--- src/rtl/lc3b_types.sv ---
// Shared LC-3b types: opcodes, register indices and the hazard unit's shadow state.
package lc3b_types;

    typedef enum logic [3:0] {
        OP_BR    = 4'h0,
        OP_ADD   = 4'h1,
        OP_LDB   = 4'h2,
        OP_STB   = 4'h3,
        OP_JSR   = 4'h4,
        OP_AND   = 4'h5,
        OP_LDW   = 4'h6,
        OP_STW   = 4'h7,
        OP_RTI   = 4'h8,
        OP_XOR   = 4'h9,
        OP_RSV_A = 4'hA,
        OP_RSV_B = 4'hB,
        OP_JMP   = 4'hC,
        OP_SHF   = 4'hD,
        OP_LEA   = 4'hE,
        OP_TRAP  = 4'hF
    } lc3b_opcode;

    typedef logic [2:0] lc3b_reg;

    // IDLE: normal issue. SHADOW: bubbles behind an issued control instruction.
    typedef enum logic {
        IDLE   = 1'b0,
        SHADOW = 1'b1
    } lc3b_hazard_state;

endpackage

--- src/rtl/hazard_scoreboard_if.sv ---
// Bundle between the decode stage (master) and the hazard scoreboard (slave).
//
// Handshake: issue_valid is held by decode until the instruction is accepted;
// an instruction is accepted in a cycle where issue_valid & load_front &
// !insert_nop. Writebacks (wb_valid) are accepted whenever load_back is high.
interface hazard_scoreboard_if
    import lc3b_types::*;
#(
    parameter int NUM_REGS   = 8,
    parameter int NUM_SRC    = 3,
    parameter int PIPE_DEPTH = 4
);
    localparam int IDX_W = $clog2(NUM_REGS);
    localparam int CNT_W = $clog2(PIPE_DEPTH + 1);

    logic                     issue_valid;
    logic                     issue_uses_dest;
    logic [IDX_W-1:0]         issue_dest;
    logic [NUM_SRC-1:0]       src_used;
    logic [NUM_SRC*IDX_W-1:0] src_idx;
    logic                     issue_is_ctrl;
    logic                     wb_valid;
    logic [IDX_W-1:0]         wb_dest;
    logic                     flush;
    logic [CNT_W-1:0]         flush_keep;
    logic                     fetch_miss;
    logic                     mem_miss;
    logic                     ex_stall;

    logic                     load_front;
    logic                     load_ex;
    logic                     load_back;
    logic                     insert_nop;
    logic                     data_hazard;
    logic [NUM_REGS-1:0]      busy_mask;
    logic [CNT_W-1:0]         inflight;
    logic                     wb_mismatch;
    lc3b_hazard_state         shadow_state;

    modport master (
        output issue_valid, issue_uses_dest, issue_dest, src_used, src_idx,
               issue_is_ctrl, wb_valid, wb_dest, flush, flush_keep,
               fetch_miss, mem_miss, ex_stall,
        input  load_front, load_ex, load_back, insert_nop, data_hazard,
               busy_mask, inflight, wb_mismatch, shadow_state
    );

    modport slave (
        input  issue_valid, issue_uses_dest, issue_dest, src_used, src_idx,
               issue_is_ctrl, wb_valid, wb_dest, flush, flush_keep,
               fetch_miss, mem_miss, ex_stall,
        output load_front, load_ex, load_back, insert_nop, data_hazard,
               busy_mask, inflight, wb_mismatch, shadow_state
    );

endinterface

--- src/rtl/inflight_queue.sv ---
// Circular FIFO of in-flight destination registers, oldest at head.
// Supports push, pop (applied first) and truncation to the oldest 'keep' entries.
module inflight_queue #(
    parameter  int DEPTH = 4,
    parameter  int IDX_W = 3,
    localparam int CNT_W = $clog2(DEPTH + 1),
    localparam int PTR_W = $clog2(DEPTH)
) (
    input  logic             clk,
    input  logic             rst,
    input  logic             push,
    input  logic [IDX_W-1:0] push_dest,
    input  logic             pop,
    input  logic             truncate,
    input  logic [CNT_W-1:0] keep,
    output logic [IDX_W-1:0] head_dest,
    output logic [CNT_W-1:0] count,
    output logic             full,
    output logic             empty,
    output logic [DEPTH-1:0] ent_valid,
    output logic [IDX_W-1:0] ent_dest [DEPTH]
);
    logic [IDX_W-1:0] mem [DEPTH];
    logic [PTR_W-1:0] head_q;
    logic [PTR_W-1:0] tail;
    logic [CNT_W-1:0] cnt_q;
    logic [CNT_W-1:0] cnt_after_pop;
    logic             pop_ok;
    logic             push_ok;

    function automatic logic [PTR_W-1:0] wrap_add(input logic [PTR_W-1:0] p,
                                                  input logic [CNT_W-1:0] n);
        int sum;
        sum = int'(p) + int'(n);
        if (sum >= DEPTH) sum = sum - DEPTH;
        return PTR_W'(sum);
    endfunction

    assign empty         = (cnt_q == '0);
    assign full          = (cnt_q == CNT_W'(DEPTH));
    assign pop_ok        = pop & !empty;
    // A full queue only takes a push when the head leaves in the same cycle.
    assign push_ok       = push & !truncate & (!full | pop_ok);
    assign tail          = wrap_add(head_q, cnt_q);
    assign head_dest     = mem[head_q];
    assign count         = cnt_q;
    assign cnt_after_pop = cnt_q - CNT_W'(pop_ok);

    // Head pointer and occupancy; truncation sees the post-pop occupancy.
    always_ff @(posedge clk) begin
        if (rst) begin
            head_q <= '0;
            cnt_q  <= '0;
        end else begin
            if (pop_ok) head_q <= wrap_add(head_q, CNT_W'(1));
            if (truncate) cnt_q <= (keep < cnt_after_pop) ? keep : cnt_after_pop;
            else          cnt_q <= cnt_after_pop + CNT_W'(push_ok);
        end
    end

    // Entry storage; contents are only meaningful while the entry is valid.
    always_ff @(posedge clk) begin
        if (push_ok) mem[tail] <= push_dest;
    end

    // Per-entry export: an entry is valid if it lies within count of head.
    always_comb begin
        for (int i = 0; i < DEPTH; i++) begin
            if (PTR_W'(i) >= head_q)
                ent_valid[i] = (i - int'(head_q)) < int'(cnt_q);
            else
                ent_valid[i] = (i + DEPTH - int'(head_q)) < int'(cnt_q);
            ent_dest[i] = mem[i];
        end
    end

endmodule

--- src/rtl/hazard_scoreboard.sv ---
// Issue-stage hazard unit: in-order write queue, control-flow shadow,
// deferred flush, and per-stage load enables / bubble insertion.
module hazard_scoreboard
    import lc3b_types::*;
#(
    parameter int NUM_REGS   = 8,
    parameter int NUM_SRC    = 3,
    parameter int PIPE_DEPTH = 4,
    parameter int BR_SHADOW  = 3
) (
    input logic               clk,
    input logic               rst,
    hazard_scoreboard_if.slave bus
);
    localparam int IDX_W = $clog2(NUM_REGS);
    localparam int CNT_W = $clog2(PIPE_DEPTH + 1);
    localparam int SH_W  = (BR_SHADOW < 2) ? 1 : $clog2(BR_SHADOW + 1);

    logic [IDX_W-1:0]      head_dest;
    logic [CNT_W-1:0]      q_count;
    logic                  q_full;
    logic                  q_empty;
    logic [PIPE_DEPTH-1:0] ent_valid;
    logic [IDX_W-1:0]      ent_dest [PIPE_DEPTH];

    logic [NUM_REGS-1:0]   busy;
    logic                  hazard;
    logic                  pop_req;
    logic                  push_req;
    logic                  accept;
    logic                  nop;
    logic                  ld_back;
    logic                  ld_ex;
    logic                  ld_front;
    lc3b_hazard_state      state;
    logic [SH_W-1:0]       sh_cnt;
    logic                  flush_pend;
    logic                  mismatch;

    inflight_queue #(.DEPTH(PIPE_DEPTH), .IDX_W(IDX_W)) u_queue (
        .clk       (clk),
        .rst       (rst),
        .push      (push_req),
        .push_dest (bus.issue_dest),
        .pop       (pop_req),
        .truncate  (bus.flush),
        .keep      (bus.flush_keep),
        .head_dest (head_dest),
        .count     (q_count),
        .full      (q_full),
        .empty     (q_empty),
        .ent_valid (ent_valid),
        .ent_dest  (ent_dest)
    );

    // A register is busy while any queued write targets it.
    always_comb begin
        busy = '0;
        for (int e = 0; e < PIPE_DEPTH; e++)
            if (ent_valid[e]) busy[ent_dest[e]] = 1'b1;
    end

    // Any used source that reads a busy register stalls issue (no bypass).
    always_comb begin
        hazard = 1'b0;
        for (int s = 0; s < NUM_SRC; s++)
            if (bus.src_used[s] && busy[bus.src_idx[s*IDX_W +: IDX_W]]) hazard = 1'b1;
    end

    assign ld_back  = !bus.mem_miss & !(bus.fetch_miss & bus.flush);
    assign ld_ex    = ld_back & !bus.ex_stall;
    assign pop_req  = bus.wb_valid & ld_back;
    assign nop      = hazard | bus.fetch_miss | (state == SHADOW) | bus.flush
                    | flush_pend | (q_full & !pop_req);
    assign ld_front = ld_ex & (!nop | bus.flush | (flush_pend & !bus.fetch_miss));
    assign accept   = bus.issue_valid & ld_front & !nop;
    assign push_req = accept & bus.issue_uses_dest;

    assign bus.load_back    = ld_back;
    assign bus.load_ex      = ld_ex;
    assign bus.load_front   = ld_front;
    assign bus.insert_nop   = nop;
    assign bus.data_hazard  = hazard;
    assign bus.busy_mask    = busy;
    assign bus.inflight     = q_count;
    assign bus.wb_mismatch  = mismatch;
    assign bus.shadow_state = state;

    // Control-flow shadow: BR_SHADOW bubbles, frozen while mem_miss holds the pipe.
    always_ff @(posedge clk) begin
        if (rst) begin
            state  <= IDLE;
            sh_cnt <= '0;
        end else begin
            case (state)
                IDLE: begin
                    if (accept && bus.issue_is_ctrl && BR_SHADOW > 0) begin
                        state  <= SHADOW;
                        sh_cnt <= SH_W'(BR_SHADOW - 1);
                    end
                end
                SHADOW: begin
                    if (bus.flush) begin
                        state <= IDLE;
                    end else if (!bus.mem_miss) begin
                        if (sh_cnt == '0) state <= IDLE;
                        else              sh_cnt <= sh_cnt - SH_W'(1);
                    end
                end
                default: state <= IDLE;
            endcase
        end
    end

    // Deferred flush across an I-cache miss, and the sticky writeback-order error.
    always_ff @(posedge clk) begin
        if (rst) begin
            flush_pend <= 1'b0;
            mismatch   <= 1'b0;
        end else begin
            if (bus.flush && bus.fetch_miss) flush_pend <= 1'b1;
            else if (!bus.fetch_miss)        flush_pend <= 1'b0;
            if (pop_req && (q_empty || bus.wb_dest != head_dest)) mismatch <= 1'b1;
        end
    end

endmodule

--- src/flat_wrapper.sv ---
// flat-port wrapper written by rule: the top's interface ports become plain ports
module hazard_scoreboard_flat import lc3b_types::*;
#(
    parameter int NUM_REGS   = 8,
    parameter int NUM_SRC    = 3,
    parameter int PIPE_DEPTH = 4,
    parameter int BR_SHADOW  = 3
)
  (clk, rst, bus_issue_valid, bus_issue_uses_dest, bus_issue_dest, bus_src_used, bus_src_idx, bus_issue_is_ctrl, bus_wb_valid, bus_wb_dest, bus_flush, bus_flush_keep, bus_fetch_miss, bus_mem_miss, bus_ex_stall, bus_load_front, bus_load_ex, bus_load_back, bus_insert_nop, bus_data_hazard, bus_busy_mask, bus_inflight, bus_wb_mismatch, bus_shadow_state);
  hazard_scoreboard_if #(.NUM_REGS(NUM_REGS), .NUM_SRC(NUM_SRC), .PIPE_DEPTH(PIPE_DEPTH)) bus_i ();
  input logic clk;
  input logic rst;
  input wire logic [$bits(bus_i.issue_valid)-1:0] bus_issue_valid;
  input wire logic [$bits(bus_i.issue_uses_dest)-1:0] bus_issue_uses_dest;
  input wire logic [$bits(bus_i.issue_dest)-1:0] bus_issue_dest;
  input wire logic [$bits(bus_i.src_used)-1:0] bus_src_used;
  input wire logic [$bits(bus_i.src_idx)-1:0] bus_src_idx;
  input wire logic [$bits(bus_i.issue_is_ctrl)-1:0] bus_issue_is_ctrl;
  input wire logic [$bits(bus_i.wb_valid)-1:0] bus_wb_valid;
  input wire logic [$bits(bus_i.wb_dest)-1:0] bus_wb_dest;
  input wire logic [$bits(bus_i.flush)-1:0] bus_flush;
  input wire logic [$bits(bus_i.flush_keep)-1:0] bus_flush_keep;
  input wire logic [$bits(bus_i.fetch_miss)-1:0] bus_fetch_miss;
  input wire logic [$bits(bus_i.mem_miss)-1:0] bus_mem_miss;
  input wire logic [$bits(bus_i.ex_stall)-1:0] bus_ex_stall;
  output wire logic [$bits(bus_i.load_front)-1:0] bus_load_front;
  output wire logic [$bits(bus_i.load_ex)-1:0] bus_load_ex;
  output wire logic [$bits(bus_i.load_back)-1:0] bus_load_back;
  output wire logic [$bits(bus_i.insert_nop)-1:0] bus_insert_nop;
  output wire logic [$bits(bus_i.data_hazard)-1:0] bus_data_hazard;
  output wire logic [$bits(bus_i.busy_mask)-1:0] bus_busy_mask;
  output wire logic [$bits(bus_i.inflight)-1:0] bus_inflight;
  output wire logic [$bits(bus_i.wb_mismatch)-1:0] bus_wb_mismatch;
  output wire logic [$bits(bus_i.shadow_state)-1:0] bus_shadow_state;
  assign bus_i.issue_valid = bus_issue_valid;
  assign bus_i.issue_uses_dest = bus_issue_uses_dest;
  assign bus_i.issue_dest = bus_issue_dest;
  assign bus_i.src_used = bus_src_used;
  assign bus_i.src_idx = bus_src_idx;
  assign bus_i.issue_is_ctrl = bus_issue_is_ctrl;
  assign bus_i.wb_valid = bus_wb_valid;
  assign bus_i.wb_dest = bus_wb_dest;
  assign bus_i.flush = bus_flush;
  assign bus_i.flush_keep = bus_flush_keep;
  assign bus_i.fetch_miss = bus_fetch_miss;
  assign bus_i.mem_miss = bus_mem_miss;
  assign bus_i.ex_stall = bus_ex_stall;
  assign bus_load_front = bus_i.load_front;
  assign bus_load_ex = bus_i.load_ex;
  assign bus_load_back = bus_i.load_back;
  assign bus_insert_nop = bus_i.insert_nop;
  assign bus_data_hazard = bus_i.data_hazard;
  assign bus_busy_mask = bus_i.busy_mask;
  assign bus_inflight = bus_i.inflight;
  assign bus_wb_mismatch = bus_i.wb_mismatch;
  assign bus_shadow_state = bus_i.shadow_state;
  hazard_scoreboard #(.NUM_REGS(NUM_REGS), .NUM_SRC(NUM_SRC), .PIPE_DEPTH(PIPE_DEPTH), .BR_SHADOW(BR_SHADOW)) u_core (.clk(clk), .rst(rst), .bus(bus_i));
endmodule
--- config.mk ---
export PLATFORM = ihp-sg13g2
export DESIGN_NAME = hazard_scoreboard_flat
export DESIGN_NICKNAME = d
export VERILOG_FILES = /design/src/rtl/lc3b_types.sv /design/src/rtl/hazard_scoreboard_if.sv /design/src/rtl/inflight_queue.sv /design/src/rtl/hazard_scoreboard.sv /design/src/flat_wrapper.sv
export SDC_FILE = /design/constraint.sdc
export NUM_CORES = 1
export LEC_CHECK = 0
export ABC_AREA = 1
export BUFFER_PORTS_ARGS = -buffer_cell sg13g2_buf_4
export CORE_ASPECT_RATIO = 1.5
export CORE_MARGIN = 20
export CORE_UTILIZATION = 50
export CTS_CLUSTER_SIZE = 4
export DETAILED_ROUTE_END_ITERATION = 8
export PLACE_DENSITY = 0.73
export SLEW_MARGIN = 0
export SYNTH_ARGS = -nofsm -noshare
export SYNTH_HDL_FRONTEND = slang
export SYNTH_HIERARCHICAL = 1
export SYNTH_SLANG_ARGS = --single-unit
--- constraint.sdc ---
create_clock -name clk -period 4.58 [get_ports clk]
set_input_delay 0.916 -clock clk [delete_from_list [all_inputs] [get_ports clk]]
set_output_delay 0.916 -clock clk [all_outputs]
set_load 0.02 [all_outputs]
---- Word level (Yosys, flattened, before mapping) ----
Memory sizes are Yosys's and may differ from the RTL's. A register that Yosys moved wholly into a read port is not among the register bits.
Cells that the tools add are included.
cells by class
  magnitude comparators ................... 24
  add/sub/neg operators ................... 14
  mux-type cells .......................... 44
  reduce and logical (&&, ||, !) cells .... 23
  eq/ne operators ......................... 7
  bitwise gates (word level) .............. 25
operators with widths
  cell                   number
  $mux W8                4
  $lt A3 B4 Y1 const B   7
  $or A8 B8 Y8           3
  $mux W1                21
  $lt A3 B4 Y1           4
  $mux W2                8
  $and A1 B1 Y1          13
  $demux W1 S3           4
  $ge A3 B1 Y1 const B   4
  $lt A4 B4 Y1           3
  $sub A3 B2 Y4 const A  3
  $logic_and A1 B1 Y1    10
  $bmux W1 S3            3
  $logic_not A1 Y1       9
  $or A1 B1 Y1           8
  $mux W3                2
  $ne A2 B2 Y1 const B   3
  $sub A1 B2 Y3 const A  2
  $sub A2 B1 Y2 const B  3
  $sub A2 B2 Y3 const A  2
  $add A2 B3 Y4          1
  $ge A1 B2 Y1 const A   2
  $ge A4 B3 Y1 const B   1
  $ne A2 B1 Y1 const B   2
  other kinds (15)       15
word-level totals
  register bits after elaboration ......... 10
  word-level logic and storage cells ...... 144
  input bits .............................. 31
  RAM bits ................................ 12
  memories kept ........................... 1
memories
  memory              words  bits a word  read ports  clocked after Yosys merged registers in  write ports  RTL line              source
  u_core.u_queue.mem  4      3            5           1                                        1            inflight_queue.sv:23  logic [IDX_W-1:0] mem [DEPTH];

---- Longest topological paths before layout ----
Gate-level depths: netlist of the first run.
An unclocked memory read counts as a cell.
  word-level depth ........................ 34
  depth in mapped cells ................... 23
  depth with buffers taken out ............ 23

---- Hierarchy ----
Netlist of the first run, hierarchy kept.
by module, submodules not included
  module             cells an instance  times used  area each (sq um)
  inflight_queue     151                1           2079.2
  hazard_scoreboard  201                1           1896.0

---- Least setup slack after synthesis of the first run ----
No wires, ideal clock.
  kind .................................... reg-to-output
  from .................................... register u_core.u_queue.cnt_q[1] (netlist: u_core/u_queue/count[1])
  to ...................................... output bus_load_front
  cell stages (with the launch flop) ...... 18
  path slack .............................. 1848 ps
  arrival time ............................ 1816 ps
  path through ............................ dfrbpq_1 -> nor2b_2 -> nor2_2 -> nor2_1 -> o21ai_1 -> nand2_2 -> nor2_2 -> nor2_2 -> nand3_1 -> nor2_1 -> nor2_1 -> nor2b_2 -> a21oi_2 -> nand2_2 -> nand2_2 -> nor3_2 -> inv_1 -> a21oi_1
RTL lines
  element                        RTL line                 source
  start, declared                inflight_queue.sv:26     logic [CNT_W-1:0] cnt_q;
  start signal, assigned         inflight_queue.sv:56     if (truncate) cnt_q <= (keep < cnt_after_pop) ? keep : cnt_after_pop;
  start signal, assigned         inflight_queue.sv:57     else cnt_q <= cnt_after_pop + CNT_W'(push_ok);
  $lt A3 B4 Y1 (*)               inflight_queue.sv:70     ent_valid[i] = (i - int'(head_q)) < int'(cnt_q);
  net u_core.ent_valid[3]        hazard_scoreboard.sv:23  logic [PIPE_DEPTH-1:0] ent_valid;
  $mux W8 (*)                    hazard_scoreboard.sv:60  if (ent_valid[e]) busy[ent_dest[e]] = 1'b1;
  net bus_busy_mask[7]           flat_wrapper.sv:31       output wire logic [$bits(bus_i.busy_mask)-1:0] bus_busy_mask;
  $bmux W1 S3                    hazard_scoreboard.sv:67  if (bus.src_used[s] && busy[bus.src_idx[s*IDX_W +: IDX_W]]) hazard = 1'b1;
  $mux W1 (not written as such)  hazard_scoreboard.sv:67
  $logic_and A1 B1 Y1            hazard_scoreboard.sv:67
  $mux W1 (2 in a row)           hazard_scoreboard.sv:67
  $mux W1 (*)                    hazard_scoreboard.sv:67
  $or A1 B1 Y1 (*) (3 in a row)  hazard_scoreboard.sv:73  assign nop = hazard | bus.fetch_miss | (state == SHADOW) | bus.flush
  $or A1 B1 Y1 (*) (2 in a row)  hazard_scoreboard.sv:74  | flush_pend | (q_full & !pop_req);
  net bus_insert_nop             flat_wrapper.sv:29       output wire logic [$bits(bus_i.insert_nop)-1:0] bus_insert_nop;
  $logic_not A1 Y1 (*)           hazard_scoreboard.sv:75  assign ld_front = ld_ex & (!nop | bus.flush | (flush_pend & !bus.fetch_miss));
  $or A1 B1 Y1 (*) (2 in a row)  hazard_scoreboard.sv:75
  $and A1 B1 Y1 (*)              hazard_scoreboard.sv:75
  end, declared                  flat_wrapper.sv:26       output wire logic [$bits(bus_i.load_front)-1:0] bus_load_front;
Mark *: on every way through the listed nets, which the timed path passes. The rest lies on a longest branch. The select of a mux whose other input is x is not followed.

---- Worst setup path in the final report of the first run ----
  from .................................... register u_core.u_queue.cnt_q[1] (netlist: u_core/u_queue/count[1])
  to ...................................... output bus_load_front
RTL lines
  element                        RTL line
  $lt A3 B4 Y1 (*)               inflight_queue.sv:70
  net u_core.ent_valid[3]        hazard_scoreboard.sv:23
  $mux W8 (*)                    hazard_scoreboard.sv:60
  $bmux W1 S3                    hazard_scoreboard.sv:67
  $mux W1 (not written as such)  hazard_scoreboard.sv:67
  $logic_and A1 B1 Y1            hazard_scoreboard.sv:67
  $mux W1 (2 in a row)           hazard_scoreboard.sv:67
  $mux W1 (*)                    hazard_scoreboard.sv:67
  $or A1 B1 Y1 (*) (3 in a row)  hazard_scoreboard.sv:73
  $or A1 B1 Y1 (*) (2 in a row)  hazard_scoreboard.sv:74
  $logic_not A1 Y1 (*)           hazard_scoreboard.sv:75
  $or A1 B1 Y1 (*) (2 in a row)  hazard_scoreboard.sv:75
  $and A1 B1 Y1 (*)              hazard_scoreboard.sv:75
Marks and branches as above.

==> results of run 1 <==
-- critical path: cells and delay by family, from the launching register on --
family	cells	cell delay [ps]
compound gates	2	210
simple gates	14	1190
buf+inv	2	180
flops	1	270
-- layer usage --
metal,up-vias,share of wire,GRT usage
Metal5,-,0,0
Metal4,0,0.055,0.001742
Metal3,80,0.39,0.09537
Metal2,1108,0.56,0.2099
Metal1,1284,-,-
-- area by class of cell --
type                       count  area, sq um
inverter                      55        324.8
timing repair buffer          49        704.0
clock buffer                   5        72.58
fill                         452         2760
sequential                    24         1176
tie                           24        174.2
multi-input combinational    271         2460
-- power groups by stage --
stage | Combinational (mW) | Clock, mW | Sequential, mW
floorplan | 0.0565 | 0 | 0.303
global placement | 0.0939 | 0 | 0.304
detailed placement | 0.0944 | 0 | 0.304
CTS | 0.0947 | 0.0922 | 0.300
global route | 0.105 | 0.100 | 0.301
finish | 0.0947 | 0.0886 | 0.300
-- state kept, by name (all words and copies together), names as in the netlist, named ones only --
register and count:
u_core/bus.wb_mismatch 1, u_core/bus.shadow_state 1, u_core/u_queue/count 3, u_core/sh_cnt 2, u_core/u_queue/head_q 2, u_core/flush_pend 1, u_core/u_queue/mem 12
-- cell families after synthesis --
| logic type | Yosys count |
|---|---|
| AOI/OAI and AO/OA | 52 |
| xor gates and xnor gates | 6 |
| buffers and inverters | 55 |
| DFF | 24 |
| other | 2 |
| and+or+nand+nor | 213 |
-- synth_stat cells, drive strengths merged --
library cell  instances  area, sq um
nand4                11        119.8
nand3b                3        38.10
nor2b                14        148.8
nand3                30        272.2
nor2                 62        493.5
inv                  55        324.8
nand2b                9        81.65
and3                  1        12.70
a21oi                37        357.4
a22oi                 3        32.55
nor4                  1        10.89
tiehi                 2        14.52
or2                   1        9.072
dfrbpq               24         1176
a221oi                1        14.52
xnor2                 3        43.55
nor3                  8        94.35
nand2                73        587.9
o21ai                11        99.79
xor2                  3        43.55
-- worst max path at each step --
stage | startpoint | slack [ps] | to
floorplan | u_core/u_queue/count[1]$_SDFF_PP0_ | 1850 | bus_load_front
global placement | bus_mem_miss | 1840 | bus_load_front
detailed placement | bus_flush | 1820 | bus_load_front
CTS | u_core/u_queue/count[1]$_SDFF_PP0_ | 1600 | bus_load_front
global route | u_core/u_queue/head_q[1]$_SDFFE_PP0P_ | 1340 | bus_load_front
finish | u_core/u_queue/count[1]$_SDFF_PP0_ | 1610 | bus_load_front
-- metrics by stage --
step | std cells | total power, mW | utilization | setup WS (ps)
3_5_place_dp | 423 | 0.3985 | 0.6308 | 1824
6_report | 428 | 0.4835 | 0.6403 | 1607
4_1_cts | 428 | 0.4869 | 0.6403 | 1602
3_3_place_gp | 423 | 0.3978 | 0.6308 | 1837
5_1_grt | 428 | 0.5054 | 0.6403 | 1343
2_1_floorplan | 374 | 0.3593 | - | 1848
==> impl_summary.log, run 1 <==
[metrics] GPL Wtd Cong: 0.5085
[metrics] Critical Path Fanout Max: 8
[metrics] data arrival time of the critical path: just over 2000 ps
[metrics] clock tree from TritonCTS: built
[metrics] global-route wire length before repair: about 14000 um
[metrics] number of buffers added for setup after CTS: 0
[metrics] fraction of the yosys area taken by sequential cells: 0.2958
[metrics] width of the die: 112.8 um
[metrics] Flop pwr share: 0.621
[metrics] startpoint of the worst hold path: u_core/bus.wb_mismatch$_SDFFE_PP0P_
[metrics] switching share of total power: 0.2203
[metrics] most prevalent standard cell on the critical path: sg13g2_nor2_1
[metrics] Hold Path End: u_core/bus.wb_mismatch$_SDFFE_PP0P_
[metrics] maximum clock frequency: 0.3363 GHz
[metrics] count of state elements after synthesis: 24
[metrics] element type at the critical path end: primary output
[metrics] total internal power: 0.3768 mW
[metrics] average via count per standard cell: 5.776
[metrics] Max stage delay cell, worst path: sg13g2_dfrbpq_1
[metrics] max-fanout violation count: 0
[metrics] launching element type of the critical path: register
[metrics] initial antenna violation count: 0
[metrics] num tapcells: 0
[metrics] pwr/cell area: between 90 and 100 nW/um^2
[metrics] combinational family with the most area after synthesis: simple AND/OR/NAND/NOR gates
[metrics] combinational share of power: 0.196
[metrics] total routing resource utilization after global routing: 0.07291
[metrics] routed wire length per instance: 20.08 um
[metrics] count of maximum capacitance violations: 0
[metrics] initial core utilization: 0.5182
[metrics] Port Buffer Count: between 40 and 50
[metrics] insertion delay of the later-clocked pin in the worst-skew pair: around 200 ps
[metrics] required time of the critical path: approximately 3700 ps
[metrics] Net Sw Power: roughly 0.11 mW
[metrics] root buf cell: sg13g2_buf_4
[metrics] Max transition margin: 0.8964
[metrics] Metal3 wirelength from detailed routing: 3344 um
[metrics] simple logic cell fraction of the synthesized area: 0.4701
[metrics] area growth from synthesis to final layout: 23.55%
[metrics] FF-to-FF path depth: 20
[metrics] min Tclk post-route: around 3000 ps
[metrics] final count of negative-setup-slack endpoints: 0
[metrics] htree depth: 2
[metrics] antenna cells: 0
[metrics] DP HPWL: 7411 um
[metrics] die height: between 100 and 150 um
[metrics] unrepaired setup endpoints after global routing: no
[metrics] Placeable Area: approximately 7700 sq um
[metrics] initial drt markers: 150
[metrics] clock slew at reported path FFs: 50 ps
[metrics] Site Rows: 28
[metrics] count of endpoints failing hold in the final timing report: 0
[metrics] Initial DRT Pass Iterations: 4
[metrics] hold buffer count at cts: 0
[metrics] gate count of the mapped netlist: 352
[metrics] cell area after synthesis: between 3000 and 4000 sq um
[metrics] Worst Setup Path Type: reg -> out
[metrics] most frequent standard cell in the layout excluding fill and tap cells: sg13g2_nand2_1
[metrics] Top-Level Pins: roughly 50
[metrics] area fraction in compound gates after synthesis: 0.1269
[metrics] highest-count cells in the layout ignoring fill and taps: sg13g2_nand2_1 (57), sg13g2_buf_4 (53), sg13g2_nor2_1 (50)
[metrics] Clock Power Share: 0.183
[metrics] endpoint of the most critical register-to-register path: u_core/u_queue/mem[2][1]$_DFFE_PP_
[metrics] Max IR drop VDD: 2859 uV
[metrics] total via count after detailed routing: 2472
[metrics] routed wire length: about 8600 um
[metrics] status: finished, final reports clean
[metrics] cell chain of the critical path: nor2b_2, nor2_2, nor2_1, o21ai_1, nand2_2, nor2_2, nor2_2, nand3_1, nor2_1, nor2_1, nor2b_2, nand2_1, nand2_1, nor2_1, nor3_2, inv_1, a21oi_1, buf_4
[metrics] number of clock buffers inserted by TritonCTS: 5
[metrics] final global-route overflow total: 0
[metrics] Fin Hold WS: just under 300 ps
[metrics] leakage power figure: 191.1 nW
[metrics] XOR/XNOR share of the synthesized area: 0.02191
[metrics] DRT Metal2 WL: roughly 4800 um
[metrics] pin slew with the least headroom to its limit: 259.8 ps
[metrics] largest stage delay on the critical path: 270 ps
[metrics] max-slew violations: 0
[metrics] fraction of final layout cells sized beyond drive strength 1: 0.2383
[metrics] Final period util: 0.6492
[metrics] pin count of the biggest net entering global routing: 9
[metrics] number of different library cells in the post-synthesis netlist: 27
[metrics] full die area: ~17000 sq um
[metrics] reg2reg start: u_core/u_queue/count[1]$_SDFF_PP0_
[metrics] worst-case register-to-register setup slack: ~2000 ps
[metrics] average footprint of a synthesized cell: roughly 11 sq um
[metrics] Hold Path Depth: 2
[metrics] final cell area excluding filler cells: between 4000 and 5000 sq um
[metrics] number of global-route vias before repair: about 2200
[metrics] Clock Skew: just over 8 ps
[metrics] post-route DRC violation count: 0
[metrics] type of the most critical hold path: reg -> reg
[metrics] final-layout setup total negative slack: 0 ps
[metrics] Resized Gates After CTS: 0
[metrics] multiplexer share of the synthesized area: 0
[metrics] antenna violation net count after detailed routing: 0
[metrics] Metal4 routed wirelength: 475 um
[metrics] Nets: approximately 460
[metrics] area of placed instances: roughly 4800 sq um
[metrics] clk sink count: 24
[metrics] yosys warns: 5
[metrics] number of buffers on the longest clock path: 2
Note: power is estimated with default switching activity, not from simulation.
==> inputs of run 2 (changes only) <==
==> constraint.sdc (replaced) <==
create_clock -name clk -period 3.1 [get_ports clk]
set_input_delay 0.62 -clock clk [delete_from_list [all_inputs] [get_ports clk]]
set_output_delay 0.62 -clock clk [all_outputs]
set_load 0.02 [all_outputs]
==> run 2 against run 1 <==
Net effect: hold slack better by 2.8 ps; cell count unchanged; clock power up 44%; combinational power up 49%; critical path depth unchanged; utilization unchanged; clock skew about the same; non-clock buffer count unchanged.
==> impl_summary.log, run 2 (same netlist as run 1, synthesis figures left out) <==
[metrics] maximum clock frequency: 0.3660 GHz
[metrics] number of clock buffers inserted by TritonCTS: 5 (unchanged)
[metrics] final count of negative-setup-slack endpoints: 0 (unchanged)
[metrics] Final period util: 0.8813
[metrics] combinational share of power: 0.199 (+0.003)
[metrics] insertion delay of the later-clocked pin in the worst-skew pair: 190 ps (about the same)
[metrics] pwr/cell area: 145.0 nW/um^2 (+47%)
[metrics] total internal power: 0.5568 mW (+48%)
[metrics] total routing resource utilization after global routing: 0.07366 (+0.0007491)
[metrics] min Tclk post-route: about 2700 ps
[metrics] Max IR drop VDD: 4682 uV (+64%)
[metrics] count of maximum capacitance violations: 0 (unchanged)
[metrics] routed wire length: 8684 um (+1.0%)
[metrics] required time of the critical path: 2480 ps (-1180 ps)
[metrics] element type at the critical path end: primary output
[metrics] Clock Power Share: 0.179 (-0.004)
[metrics] Worst Setup Path Type: reg -> out
[metrics] hold buffer count at cts: 0 (unchanged)
[metrics] switching share of total power: 0.2177 (-0.002598)
[metrics] initial core utilization: 0.5182 (unchanged)
[metrics] full die area: 16830 sq um (unchanged)
[metrics] initial drt markers: 149 (-0.67%)
[metrics] final-layout setup total negative slack: 0 ps (unchanged)
[metrics] number of global-route vias before repair: 2233 (-0.045%)
[metrics] max FFs per register: 12 (unchanged)
[metrics] Placeable Area: 7671 sq um (unchanged)
[metrics] num tapcells: 0 (unchanged)
[metrics] max-fanout violation count: 0 (unchanged)
[metrics] Metal4 routed wirelength: 466 um (-1.9%)
[metrics] Post-Place Cells: 423 (unchanged)
[metrics] clk sink count: 24 (unchanged)
[metrics] pin slew with the least headroom to its limit: 297.5 ps (+37.64 ps)
[metrics] DRT Metal2 WL: 5035 um (+5.4%)
[metrics] Net Sw Power: 0.1550 mW (+46%)
[metrics] initial antenna violation count: 0 (unchanged)
[metrics] routed wire length per instance: 20.29 um (+1.0%)
[metrics] htree depth: 2 (unchanged)
[metrics] Final Power: 0.7119 mW (+47%)
[metrics] launching element type of the critical path: register
[metrics] total via count after detailed routing: 2322 (-6.1%)
[metrics] die height: 149.2 um (unchanged)
[metrics] Metal3 wirelength from detailed routing: 3182 um (-4.8%)
[metrics] Nets: 461 (unchanged)
[metrics] DP HPWL: 7381 um (-0.41%)
[metrics] Port Buffer Count: 48 (unchanged)
[metrics] utilization after layout: 0.6403 (unchanged)
[metrics] largest register by flop count: u_core/u_queue/mem
[metrics] root buf cell: sg13g2_buf_4
[metrics] count of filler cells inserted in the layout: 466 (+3.1%)
[metrics] global-route wire length before repair: 13560 um (-0.53%)
[metrics] Max transition margin: 0.8814 (-0.01501)
[metrics] post-route DRC violation count: 0 (unchanged)
[metrics] Resized Gates After CTS: 0 (unchanged)
[metrics] number of buffers on the longest clock path: 2 (unchanged)
[metrics] count of endpoints failing hold in the final timing report: 0 (unchanged)
[metrics] unrepaired setup endpoints after global routing: no
[metrics] width of the die: 112.8 um (unchanged)
[metrics] highest-count cells in the layout ignoring fill and taps: sg13g2_nand2_1 (57), sg13g2_buf_4 (53), sg13g2_nor2_1 (50)
[metrics] count of non-filler cells in the finished layout: 428 (unchanged)
[metrics] Clock Skew: 7.817 ps (-0.2705 ps)
[metrics] Critical Path Fanout Max: 8 (unchanged)
[metrics] antenna cells: 0 (unchanged)
[metrics] max-slew violations: 0 (unchanged)
[metrics] leakage power figure: 188.3 nW (-1.4%)
[metrics] Initial DRT Pass Iterations: 4 (unchanged)
[metrics] fraction of final layout cells sized beyond drive strength 1: 0.2383 (unchanged)
[metrics] data arrival time of the critical path: 2110 ps (+50 ps)
[metrics] average via count per standard cell: 5.425 (-6.1%)
[metrics] pin count of the biggest net entering global routing: 9 (unchanged)
[metrics] area growth from synthesis to final layout: 23.55% (unchanged)
[metrics] Flop pwr share: 0.622 (about the same)
[metrics] type of the most critical hold path: reg -> reg
[metrics] number of buffers added for setup after CTS: 0 (unchanged)
[metrics] status: finished, final reports clean
[metrics] Top-Level Pins: 49 (unchanged)
[metrics] clock slew at reported path FFs: 50 ps (about the same)
[metrics] antenna violation net count after detailed routing: 0 (unchanged)
[metrics] most frequent standard cell in the layout excluding fill and tap cells: sg13g2_nand2_1
[metrics] Site Rows: 28 (unchanged)
[metrics] final global-route overflow total: 0 (unchanged)
[metrics] GPL Wtd Cong: 0.5059 (-0.51%)
[metrics] clock tree from TritonCTS: built
==> run 2: cell counts in the layout (fill, tap and decap cells not counted) <==
No cell type changed its count.
==> run 2: stage by stage <==
stage	area [sq um]	worst slack, ps	hold WS [ps]
2_1_floorplan	4135	663.8	308.4
3_3_place_gp	4839	562.6	280.0
3_5_place_dp	4839	525.3	289.3
4_1_cts	4912	376.7	300.5
5_1_grt	4912	135.3	314.1
6_report	4912	368.0	297.0
==> run 2: layout make-up <==
| class | count | area, sq um | area share |
|---|---|---|---|
| flip-flops and latches | 24 | 1176 | 0.2394 |
| inverters | 55 | 324.8 | 0.06612 |
| repair buffers | 49 | 704.0 | 0.1433 |
| multi-input cells | 271 | 2460 | 0.5009 |
| clock buffers | 5 | 72.58 | 0.01478 |
| tie cells | 24 | 174.2 | 0.03546 |
==> run 2: metal layers <==
metal	vias up	global-route usage	share of wire
Metal5	-	0	0
Metal4	0	0.002904	0.054
Metal3	65	0.09385	0.37
Metal2	973	0.2143	0.58
Metal1	1284	-	-
==> run 2: path summary, 6_finish.rpt <==
kind / start / end / slack, ps / cells past startpoint
setup / recovery: u_core/u_queue/count[1]$_SDFF_PP0_ / bus_load_front / 370 / 18
hold / removal: u_core/bus.wb_mismatch$_SDFFE_PP0P_ / u_core/bus.wb_mismatch$_SDFFE_PP0P_ / 300 / 2
setup reg to reg: u_core/u_queue/count[1]$_SDFF_PP0_ / u_core/u_queue/mem[2][0]$_DFFE_PP_ / 480 / 20
hold reg to reg: u_core/bus.wb_mismatch$_SDFFE_PP0P_ / u_core/bus.wb_mismatch$_SDFFE_PP0P_ / 300 / 2
==> run 2: power by group through the flow <==
stage          Sequential [mW]  Combinational, mW  Clock, mW
2_1_floorplan            0.447             0.0835          0
3_3_place_gp             0.449              0.140          0
3_5_place_dp             0.449              0.141          0
4_1_cts                  0.443              0.141      0.132
5_1_grt                  0.444              0.157      0.144
6_report                 0.443              0.141      0.128
==> run 2: critical path, cell delays in order (launching register included) <==
cell,delay [ps]
sg13g2_dfrbpq_1,280
sg13g2_nor2b_2,190
sg13g2_nor2_2,80
sg13g2_nor2_1,70
sg13g2_o21ai_1,130
sg13g2_nand2_2,80
sg13g2_nor2_2,50
sg13g2_nor2_2,50
sg13g2_nand3_1,220
sg13g2_nor2_1,110
sg13g2_nor2_1,70
sg13g2_nor2b_2,50
sg13g2_nand2_1,50
sg13g2_nand2_1,40
sg13g2_nor2_1,60
sg13g2_nor3_2,140
sg13g2_inv_1,70
sg13g2_a21oi_1,80
sg13g2_buf_4,120
